## src/rtl/bht_update_ctrl.sv

```systemverilog
// bht_update_ctrl
//   Sequencer for a single-ported table of M saturating N-bit branch predictor
//   counters. After reset it sweeps every entry to weakly-not-taken, then
//   arbitrates the table port between fetch lookups and a small FIFO of
//   resolved-branch updates, each applied as a read-modify-write.
//
//   state  | meaning
//   -------+-------------------------------------------------------------
//   INIT   | writing WEAK_NT to entry ptr, one entry per cycle
//   IDLE   | port free: serve full queue, else lookup, else queue head
//   UPD_RD | head counter arriving on tbl_rdata, write updated value
//   UPD_WR | write done, pop head from queue
//
// Ports
//   clk, reset            clock; synchronous active-low reset
//   lk_valid/lk_pc        lookup request, index = lk_pc[AW-1:0]
//   lk_ready              lookup accepted this cycle
//   lk_pred_valid/lk_pred prediction one cycle after accept (1 = taken)
//   up_valid/up_pc/up_taken  resolved-branch update request
//   up_ready              queue can accept an update
//   tbl_en/tbl_we/tbl_addr/tbl_wdata/tbl_rdata  counter table port
//   init_busy             init sweep in progress
//   q_count               update queue occupancy
module bht_update_ctrl #(
  parameter int M      = 64,
  parameter int N      = 2,
  parameter int QDEPTH = 4,
  localparam int AW    = $clog2(M),
  localparam int CW    = $clog2(QDEPTH + 1)
) (
  input  logic          clk,
  input  logic          reset,
  input  logic          lk_valid,
  input  logic [8:0]    lk_pc,
  output logic          lk_ready,
  output logic          lk_pred_valid,
  output logic          lk_pred,
  input  logic          up_valid,
  input  logic [8:0]    up_pc,
  input  logic          up_taken,
  output logic          up_ready,
  output logic          tbl_en,
  output logic          tbl_we,
  output logic [AW-1:0] tbl_addr,
  output logic [N-1:0]  tbl_wdata,
  input  logic [N-1:0]  tbl_rdata,
  output logic          init_busy,
  output logic [CW-1:0] q_count
);

  localparam int QW = $clog2(QDEPTH);
  localparam logic [N-1:0] WEAK_NT = (N == 1) ? '0 : N'(1);

  typedef enum logic [1:0] {INIT, IDLE, UPD_RD, UPD_WR} state_t;

  state_t        state, state_nxt;
  logic [AW-1:0] ptr;
  logic [AW-1:0] q_idx [QDEPTH];
  logic          q_tkn [QDEPTH];
  logic [QW-1:0] rd_ptr, wr_ptr;
  logic [CW-1:0] cnt;
  logic          pv_q;

  logic          en_c, we_c, lk_rdy_c, pop;
  logic [AW-1:0] addr_c;
  logic [N-1:0]  wdata_c;
  logic          push;
  logic [AW-1:0] head_idx;
  logic          head_tkn;
  logic          unused_pc_hi;

  function automatic logic [N-1:0] sat_inc(input logic [N-1:0] c);
    return (&c) ? c : c + N'(1);
  endfunction

  function automatic logic [N-1:0] sat_dec(input logic [N-1:0] c);
    return (c == '0) ? c : c - N'(1);
  endfunction

  assign head_idx     = q_idx[rd_ptr];
  assign head_tkn     = q_tkn[rd_ptr];
  assign unused_pc_hi = ^{lk_pc[8:AW], up_pc[8:AW]};

  always_comb begin
    state_nxt = state;
    en_c      = 1'b0;
    we_c      = 1'b0;
    addr_c    = '0;
    wdata_c   = '0;
    lk_rdy_c  = 1'b0;
    pop       = 1'b0;
    case (state)
      INIT: begin
        en_c    = 1'b1;
        we_c    = 1'b1;
        addr_c  = ptr;
        wdata_c = WEAK_NT;
        if (ptr == AW'(M - 1)) state_nxt = IDLE;
      end
      IDLE: begin
        // A full queue must drain even under continuous lookups.
        if (cnt == CW'(QDEPTH)) begin
          en_c      = 1'b1;
          addr_c    = head_idx;
          state_nxt = UPD_RD;
        end else if (lk_valid) begin
          lk_rdy_c = 1'b1;
          en_c     = 1'b1;
          addr_c   = lk_pc[AW-1:0];
        end else if (cnt != '0) begin
          en_c      = 1'b1;
          addr_c    = head_idx;
          state_nxt = UPD_RD;
        end
      end
      UPD_RD: begin
        en_c      = 1'b1;
        we_c      = 1'b1;
        addr_c    = head_idx;
        wdata_c   = head_tkn ? sat_inc(tbl_rdata) : sat_dec(tbl_rdata);
        state_nxt = UPD_WR;
      end
      UPD_WR: begin
        pop       = 1'b1;
        state_nxt = IDLE;
      end
      default: state_nxt = INIT;
    endcase
  end

  // Port outputs are held quiet while reset is low so an interrupted RMW
  // never reaches the table.
  assign tbl_en        = en_c & reset;
  assign tbl_we        = we_c & reset;
  assign tbl_addr      = reset ? addr_c : '0;
  assign tbl_wdata     = reset ? wdata_c : '0;
  assign lk_ready      = lk_rdy_c & reset;
  assign lk_pred_valid = pv_q & reset;
  assign lk_pred       = pv_q & reset & tbl_rdata[N-1];
  assign up_ready      = reset & (state != INIT) & (cnt < CW'(QDEPTH));
  assign init_busy     = ~reset | (state == INIT);
  assign q_count       = cnt;
  assign push          = up_valid & up_ready;

  always_ff @(posedge clk) begin
    if (!reset) begin
      state  <= INIT;
      ptr    <= '0;
      rd_ptr <= '0;
      wr_ptr <= '0;
      cnt    <= '0;
      pv_q   <= 1'b0;
    end else begin
      state <= state_nxt;
      pv_q  <= lk_valid & lk_rdy_c;
      if (state == INIT) ptr <= ptr + AW'(1);
      if (push) wr_ptr <= wr_ptr + QW'(1);
      if (pop)  rd_ptr <= rd_ptr + QW'(1);
      case ({push, pop})
        2'b10:   cnt <= cnt + CW'(1);
        2'b01:   cnt <= cnt - CW'(1);
        default: cnt <= cnt;
      endcase
    end
  end

  always_ff @(posedge clk) begin
    if (push) begin
      q_idx[wr_ptr] <= up_pc[AW-1:0];
      q_tkn[wr_ptr] <= up_taken;
    end
  end

endmodule

```

## config.mk

```make
export PLATFORM = ihp-sg13g2
export DESIGN_NAME = bht_update_ctrl
export DESIGN_NICKNAME = d
export VERILOG_FILES = /design/src/rtl/bht_update_ctrl.sv
export SDC_FILE = /design/constraint.sdc
export NUM_CORES = 1
export LEC_CHECK = 0
export BUFFER_PORTS_ARGS = -buffer_cell sg13g2_buf_2
export CORE_ASPECT_RATIO = 1.1
export CORE_MARGIN = 25
export CORE_UTILIZATION = 35
export CTS_BUF_LIST = sg13g2_buf_4 sg13g2_buf_8
export CTS_CLUSTER_SIZE = 8
export DETAILED_ROUTE_END_ITERATION = 16
export SKIP_LAST_GASP = 1
export SYNTH_ARGS = -nofsm -noshare
export SYNTH_HDL_FRONTEND = slang
export SYNTH_SLANG_ARGS = --single-unit
```

## constraint.sdc

```tcl
create_clock -name clk -period 1.45 [get_ports clk]
set_clock_uncertainty 0.2 [all_clocks]
set_input_delay 0.29 -clock clk [delete_from_list [all_inputs] [get_ports clk]]
set_output_delay 0.29 -clock clk [all_outputs]
set_load 0.05 [all_outputs]
```

==> metrics.cfg, run 1 <==
[run_status]
status=finished with violations
violations=negative setup slack

[worst_setup_path]
required_ns=0.96
setup.worst_path.class=reg2out
critPathLaunchType=flip-flop
critical_path.max_fanout=7
end_kind=primary output
arrival_ns=1.14

[routing]
drc=0
wirelength_mm=7.84
wire_per_inst_um=24.3
drt_first_pass_iters=4
drt_iter0_drc=71
antenna_left=0
vias_per_cell=5.37
vias=1733

[synth]
synth_area_um2=4250
ys_seq_area_share_pct=53.1
synth-xor-area-share_pct=3.76
synth-simple-area-share_pct=12.3
ys_types=24
synth_cells=204
yosysWarnings=1
synthFlopType=dfrbpq_1
synth_area_leader_cell=dfrbpq_1
synth_comb_area_leader=multiplexers
yosysTopAreaCellShare_pct=53.1
synth_compound_area_share_pct=7.56
avgSynthCellArea_um2=20.8
synthMuxAreaShare_pct=19.1
netlist_top_cells_area=dfrbpq_1 53%, mux2_1 13%, mux4_1 6.3%
synth-seq-cells=46

[clocking]
clkSinkCount=46
path_clk_slew_ns=0.05
cts_buffer_depth=2
clock-root-buffer=buf_4
insertion_delay_ns=0.23
cts_made_buffers=9
cts_tree=built
h-tree-depth=3
holdBufCountCts=0

[placed_design]
io_buffers=36
gp_congestion=0.481
dp_hpwl_mm=5.98
preCtsSetupSlack_ns=-0.102
dp_cells=304

[finish]
num-fill-cells=688
fin_nets=348
antenna_cells=0
drive_gt1_share_pct=27.9
mostFrequentLayoutCells=46 x tiehi, 40 x dfrbpq_1, 35 x buf_2
area_growth_pct=31.5
mostFrequentLayoutCell=tiehi
finalNonFillerCells=323
multiInputGateArea_um2=1910
ff_latch_area_um2=2260

[floorplan]
die_h_um=166
taps=0
die_area_um2=25700
row_count=30
top_level_ports=43
core_area_um2=11800
initial_core_util_pct=36.0
die_w_um=155

[sta]
clock.fmax_mhz=613
timing.final.hold_violations=0
drv_fanout=0
worst_slack_ns=-0.182
slew_headroom_pct=94.1
tns_ns=-1.24
worst_pin_slew_ns=0.148
rsz0062_at_grt=true
finalCriticalPeriod_ns=1.63
slew_violations=0
finalCritPeriodShare_pct=113
setup_violations=10
holdWs_ns=0.0509

[pwr]
p_leak_nw=421
powerDensity_nw_per_um2=429
total_power_mw=2.40
irDropWorstVdd_mv=2.36

[global_routing]
grt_start_max_net_pins=9
groute.usage.overall_pct=4.23
grt_antenna_before_repair=0
grt_pass1_wl_mm=11.9
grt_pass1_vias=1789
grt-ovfl-total=0

[flow_run]
cap_violations=0

[worst_hold_path]
hold_class=in2reg

[logic make-up (layout without fill, tap and decap cells)]
logic type	Yosys count	in the layout
AO/OA/AOI/OAI	34	34
XOR/XNOR	11	11
buffers and inverters	20	94
flip-flops	46	46
multiplexers	37	37
other	1	46
AND/OR/NAND/NOR	55	55
[cell usage after synthesis (3+ instances only)]
master / instances
dfrbpq_1: 46
nand2_1: 7
mux2_1: 30
nand3b_1: 6
nor2_1: 18
and2_1: 8
mux4_1: 7
nand3_1: 5
nor3_2: 3
inv_1: 7
buf_1: 10
a21oi_1: 13
xor2_1: 6
o21ai_1: 14
xnor2_1: 5
a22oi_1: 7
[through the flow]
step,utilization (%),area [um2]
6_report,47.3,5590
5_1_grt,47.3,5590
4_1_cts,46.4,5480
3_5_place_dp,43.4,5130
3_3_place_gp,43.4,5130
2_1_floorplan,-,4640
[worst paths after layout]
path | slack (ns) | cells past startpoint | start | end
worst max register to register | 0.02 | 8 | state[0]$_SDFFE_PN0P_ | q_tkn[2]$_DFFE_PP_
worst min register to register | 0.12 | 1 | q_idx[2][4]$_DFFE_PP_ | q_idx[2][4]$_DFFE_PP_
worst max-delay path | -0.18 | 5 | q_count[1]$_SDFFE_PN0P_ | tbl_addr[0]
worst min-delay path | 0.05 | 2 | reset | pv_q$_SDFF_PN0_
[critical path: stages (launching register included)]
cell	delay, ns
dfrbpq_2	0.20
o21ai_1	0.13
and4_2	0.26
o21ai_1	0.11
a21oi_2	0.11
buf_8	0.11
[power by group]
| group | internal, mW | switching, mW | total, mW |
|---|---|---|---|
| registers | 1.75 | 0.0119 | 1.76 |
| logic | 0.0635 | 0.0711 | 0.135 |
| clock network | 0.232 | 0.270 | 0.502 |
[layer usage]
metal	wire length (um)	track usage [%]
Metal5	0	0
Metal4	84	0
Metal3	3100	6.20
Metal2	4650	11.4
[registers in the layout, summed over array words and instances (netlist names), named ones only]
name / cells
rd_ptr: 2
q_count: 3
q_idx: 24
ptr: 6
pv_q: 1
wr_ptr: 2
state: 2
q_tkn: 4
[layout make-up]
type | instances | area share (%)
Timing Repair Buffer | 76 | 16.1
Sequential cell | 46 | 40.5
Tie cell | 46 | 5.98
Multi-Input combinational cell | 137 | 34.2
Inverter | 7 | 0.715
Clock buffer | 9 | 2.34
Clock inverter | 2 | 0.195
[what timing repair did]
| action | 4_1_cts | 5_1_grt |
|---|---|---|
| setup buffers | 6 | 3 |
| gates resized for setup | 28 | 13 |
| setup endpoints to repair | 26 | 42 |
| pin swaps | 11 | 12 |
Power figures use the tool's default switching activity.
==> run 2, diff against run 1 <==
- BUFFER_PORTS_ARGS: -buffer_cell sg13g2_buf_2 -> not set
- DONT_BUFFER_PORTS: not set -> 1
- PLACE_DENSITY_LB_ADDON: not set -> 0.3
==> metrics.cfg, run 2 (same netlist as run 1, synthesis figures left out) <==
[finish]
final_util_pct=47.8
largest_register_ffs=24
fin_nets=346
num-fill-cells=704
mostFrequentLayoutCells=46 x tiehi, 39 x buf_1, 39 x dfrbpq_1
finalNonFillerCells=326
area_growth_pct=32.8
reg_top3=q_idx: 24 flops, ptr: 6 flops, q_tkn: 4 flops
drive_gt1_share_pct=19.0
largest-register=q_idx
mostFrequentLayoutCell=tiehi
antenna_cells=0

[routing]
wire_per_inst_um=24.5
antenna_left=0
drc=0
wirelength_mm=7.99
drt_first_pass_iters=4
vias=1760
drt_iter0_drc=82
vias_per_cell=5.40

[floorplan]
top_level_ports=43
die_w_um=155
die_h_um=166
row_count=30
die_area_um2=25700
core_area_um2=11800
initial_core_util_pct=36.0
taps=0

[clocking]
path_clk_slew_ns=0.05
clock-root-buffer=buf_4
clkSinkCount=46
h-tree-depth=3
insertion_delay_ns=0.23
cts_buffer_depth=2
cts_made_buffers=9
cts_tree=built

[worst_setup_path]
setup.worst_path.class=reg2reg
critPathSlowestCell=dfrbpq_2
reg2reg_depth=15
slowest_delay_ns=0.19
cpMostUsedCell=buf_1
required_ns=1.37
r2r_end=pv_q$_SDFF_PN0_
arrival_ns=1.55
critPathLaunchType=flip-flop
reg2reg_slack_ns=-0.18
reg2reg_from=q_count[2]$_SDFFE_PN0P_
critical_path.max_fanout=8
crit_chain=buf_2 > a21oi_2 > buf_1 > buf_1 > buf_1 > buf_1 > buf_1 > buf_1 > buf_1 > buf_1 > buf_1 > buf_1 > buf_1 > buf_1 > and2_1
end_kind=flip-flop

[sta]
finalCriticalPeriod_ns=1.63
timing.final.hold_violations=0
holdWs_ns=0.0232
drv_fanout=0
slew_headroom_pct=90.0
rsz0062_at_grt=true
worst_pin_slew_ns=0.251
setup_violations=11
slew_violations=0
clock.fmax_mhz=614
worst_slack_ns=-0.180
finalCritPeriodShare_pct=112

[run_status]
status=finished with violations
violations=negative setup slack

[placed_design]
dp_hpwl_mm=5.93
gp_congestion=0.497
preCtsSetupSlack_ns=0.00189
dp_cells=276
io_buffers=0

[flow_run]
cap_violations=0

[pwr]
p_seq_share_pct=72.8
switching_power_mw=0.363
p_comb_share_pct=5.3
internal_power_mw=2.05
power_frac_clock_pct=21.9
powerDensity_nw_per_um2=429
switching_share_pct=15.0
irDropWorstVdd_mv=4.79
p_leak_nw=416

[global_routing]
grt_pass1_wl_mm=12.3
grt-ovfl-total=0
grt_antenna_before_repair=0
grt_start_max_net_pins=11
groute.usage.overall_pct=4.36
grt_pass1_vias=1844

[worst_hold_path]
hold_path_depth=2
hold_class=in2reg
hold_path_end=state[0]$_SDFFE_PN0P_
min-delay-start=reset

-- run 2: cell types whose count changed in the layout (fill, tap and decap cells not counted), moves of 2 or more --
cell,delta
buf_1,+17
buf_2,-31
buf_4,+2
buf_8,+2
dlygate4sd3_1,+8
inv_1,+5
nor4_1,+2
nor4_2,-2
-- run 2: critical path: cells and delay by family, from the launching register on --
family                 cells  cell delay [ns]
flip-flops                 1             0.19
buffers and inverters     13             0.95
AND/OR/NAND/NOR            1             0.08
AO/OA/AOI/OAI              1             0.10
-- run 2: power by group through the flow --
stage | logic (mW) | clock network, mW | registers (mW)
after floorplan | 0.0810 | 0 | 1.78
after global placement | 0.106 | 0 | 1.78
after detailed placement | 0.107 | 0 | 1.78
after CTS | 0.128 | 0.550 | 1.76
after global routing | 0.141 | 0.608 | 1.76
final | 0.128 | 0.530 | 1.76
-- run 2: what timing repair did --
action | 4_1_cts | 5_1_grt
hold endpoints to repair | 30 | 0
setup endpoints to repair | 11 | 30
pin swaps | 6 | 8
hold buffers | 8 | 0
setup buffers | 13 | 13
gates resized for setup | 9 | 13
gates cloned | 0 | 0
-- run 2: how the worst max path moves through the flow --
stage	from	end	slack [ns]	cells past startpoint
final	q_count[2]$_SDFFE_PN0P_	pv_q$_SDFF_PN0_	-0.18	15
after global routing	state[1]$_SDFFE_PN0P_	pv_q$_SDFF_PN0_	-0.26	15
after CTS	q_count[1]$_SDFFE_PN0P_	tbl_addr[5]	-0.16	5
after detailed placement	lk_valid	tbl_addr[5]	0.002	5
after global placement	lk_valid	tbl_addr[3]	0.002	5
after floorplan	state[1]$_SDFFE_PN0P_	q_idx[2][0]$_DFFE_PP_	-0.17	6
-- run 2: per-stage QoR --
step                total power, mW  instance area [um2]  setup TNS (ns)
global route                   2.51                 5640           -2.85
detailed placement             1.89                 5050               0
CTS                            2.44                 5470           -1.40
global placement               1.89                 5050               0
finish                         2.42                 5640           -1.16
floorplan                      1.86                 4640           -5.16
-- run 2: area by class of cell --
type                       instances  area [um2]  area share, %
timing repair buffer              74         947           16.8
clock inverter                     7        38.1          0.675
inverter                           7        39.9          0.707
tie                               46         334           5.92
sequential                        46        2270           40.2
clock buffer                       9         131           2.32
multi-input combinational        137        1890           33.4
-- run 2: metal layers --
metal / wire [um] / track usage [%] / vias up
Metal5: 0 / 0 / -
Metal4: 39 / 0 / 0
Metal3: 3350 / 6.76 / 16
Metal2: 4610 / 11.2 / 779
Metal1: - / - / 965
==> run 3, diff against run 2 <==
- CAP_MARGIN: not set -> 20
- CELL_PAD_IN_SITES_DETAIL_PLACEMENT: not set -> 0
- CELL_PAD_IN_SITES_GLOBAL_PLACEMENT: not set -> 1
==> metrics.cfg, run 3 (same netlist as run 1, synthesis figures left out) <==
[run_status]
status=finished with violations
violations=negative setup slack

[finish]
multiInputGateArea_um2=1900
area_growth_pct=31.2
fin_nets=336
reg_top3=q_idx: 24 flops, ptr: 6 flops, q_tkn: 4 flops
largest_register_ffs=24
mostFrequentLayoutCells=46 x tiehi, 40 x dfrbpq_1, 30 x mux2_1
mostFrequentLayoutCell=tiehi
antenna_cells=0
ff_latch_area_um2=2260
largest-register=q_idx
num-fill-cells=679
drive_gt1_share_pct=20.6

[clocking]
clock-root-buffer=buf_4
clkSinkCount=46
cts_made_buffers=9
path_clk_slew_ns=0.05
insertion_delay_ns=0.23
h-tree-depth=3
cts_tree=built
cts_buffer_depth=2

[worst_hold_path]
min-delay-start=reset
hold_class=in2reg
hold_path_end=q_count[1]$_SDFFE_PN0P_
hold_path_depth=2

[floorplan]
taps=0
die_w_um=155
core_area_um2=11800
row_count=30
die_h_um=166
top_level_ports=43
die_area_um2=25700
initial_core_util_pct=36.0

[pwr]
irDropWorstVdd_mv=3.39
powerDensity_nw_per_um2=437
internal_power_mw=2.06
switching_power_mw=0.380
switching_share_pct=15.6
p_leak_nw=424
power_frac_clock_pct=22.5
p_comb_share_pct=5.3
p_seq_share_pct=72.2

[sta]
clock.fmax_mhz=626
timing.final.hold_violations=0
slew_violations=0
worst_pin_slew_ns=0.278
setup_violations=9
holdWs_ns=0.00886
rsz0062_at_grt=true
finalCritPeriodShare_pct=110
slew_headroom_pct=88.9
drv_fanout=0
worst_slack_ns=-0.148
finalCriticalPeriod_ns=1.60
tns_ns=-1.03

[worst_setup_path]
r2r_end=q_idx[3][4]$_DFFE_PP_
reg2reg_depth=7
end_kind=primary output
critical_path.max_fanout=6
critPathLaunchType=flip-flop
setup.worst_path.class=reg2out
reg2reg_from=state[0]$_SDFFE_PN0P_
arrival_ns=1.11
reg2reg_slack_ns=0.08
required_ns=0.96

[global_routing]
grt_start_max_net_pins=12
grt_pass1_wl_mm=12.1
grt_antenna_before_repair=0
grt-ovfl-total=0
groute.usage.overall_pct=4.32
grt_pass1_vias=1821

[placed_design]
gp_congestion=0.507
dp_hpwl_mm=5.77
io_buffers=0

[routing]
wl_metal2_mm=4.23
wirelength_mm=7.77
drc=0
wl_metal4_um=47
drt_iter0_drc=72
wire_per_inst_um=24.6
wl_metal3_mm=3.49
drt_first_pass_iters=4
antenna_left=0
vias_per_cell=5.37
vias=1697

[flow_run]
cap_violations=0

[run 3: changes by cell type in the layout (fill, tap and decap cells not counted), sizes merged]
cell         change
buf             -12
dlygate4sd3      +2
[run 3: worst max path at each step]
| stage | start | to | slack [ns] | cells past startpoint |
|---|---|---|---|---|
| 2_1_floorplan | state[1]$_SDFFE_PN0P_ | q_idx[2][0]$_DFFE_PP_ | -0.17 | 6 |
| 3_3_place_gp | lk_valid | tbl_addr[2] | -0.03 | 6 |
| 3_5_place_dp | lk_valid | tbl_addr[2] | -0.02 | 6 |
| 4_1_cts | q_count[1]$_SDFFE_PN0P_ | tbl_addr[3] | -0.15 | 5 |
| 5_1_grt | q_count[1]$_SDFFE_PN0P_ | tbl_addr[0] | -0.24 | 7 |
| 6_report | q_count[1]$_SDFFE_PN0P_ | tbl_addr[2] | -0.15 | 7 |
[run 3: critical path: stages, from the launching register on]
cell and delay, ns:
dfrbpq_2 0.21, buf_2 0.08, nor2_2 0.09, a21oi_2 0.10, buf_8 0.10, a22oi_1 0.11, a21oi_2 0.10, buf_8 0.10
[run 3: repair_timing]
action                                 in CTS  in global routing
resized for setup                          15                  9
endpoints found under the hold margin      31                  0
pin swaps                                   9                  6
hold buffers                               10                  0
setup endpoints to repair                  12                 28
setup buffers                               7                  7
[run 3: metrics by stage]
step	area, um2	util [%]	worst slack, ns	power (mW)	cells
final	5570	47.2	-0.148	2.44	316
after global routing	5570	47.2	-0.245	2.52	316
after CTS	5480	46.4	-0.154	2.46	310
after detailed placement	5040	42.7	-0.0247	1.89	278
after global placement	5040	42.7	-0.0297	1.89	278
after floorplan	4640	-	-0.171	1.86	249
[run 3: cell type report]
| class | count | share of cell area [%] |
|---|---|---|
| inverters | 7 | 0.716 |
| tie cells | 46 | 5.99 |
| flip-flops and latches | 46 | 40.6 |
| clock inverters | 7 | 0.684 |
| multi-input cells | 137 | 34.1 |
| repair buffers | 64 | 15.5 |
| clock buffers | 9 | 2.34 |
[run 3: power by group through the flow]
stage	logic [mW]	registers, mW	clock network (mW)
CTS	0.130	1.76	0.571
global route	0.144	1.76	0.624
detailed placement	0.108	1.78	0
floorplan	0.0810	1.78	0
finish	0.130	1.76	0.547
global placement	0.106	1.78	0
[run 3: layer usage]
layer | vias to the layer above | share of wire, % | track usage (%)
Metal5 | - | 0 | 0
Metal4 | 0 | 0.61 | 0
Metal3 | 10 | 45 | 6.82
Metal2 | 749 | 55 | 11.0
Metal1 | 938 | - | -
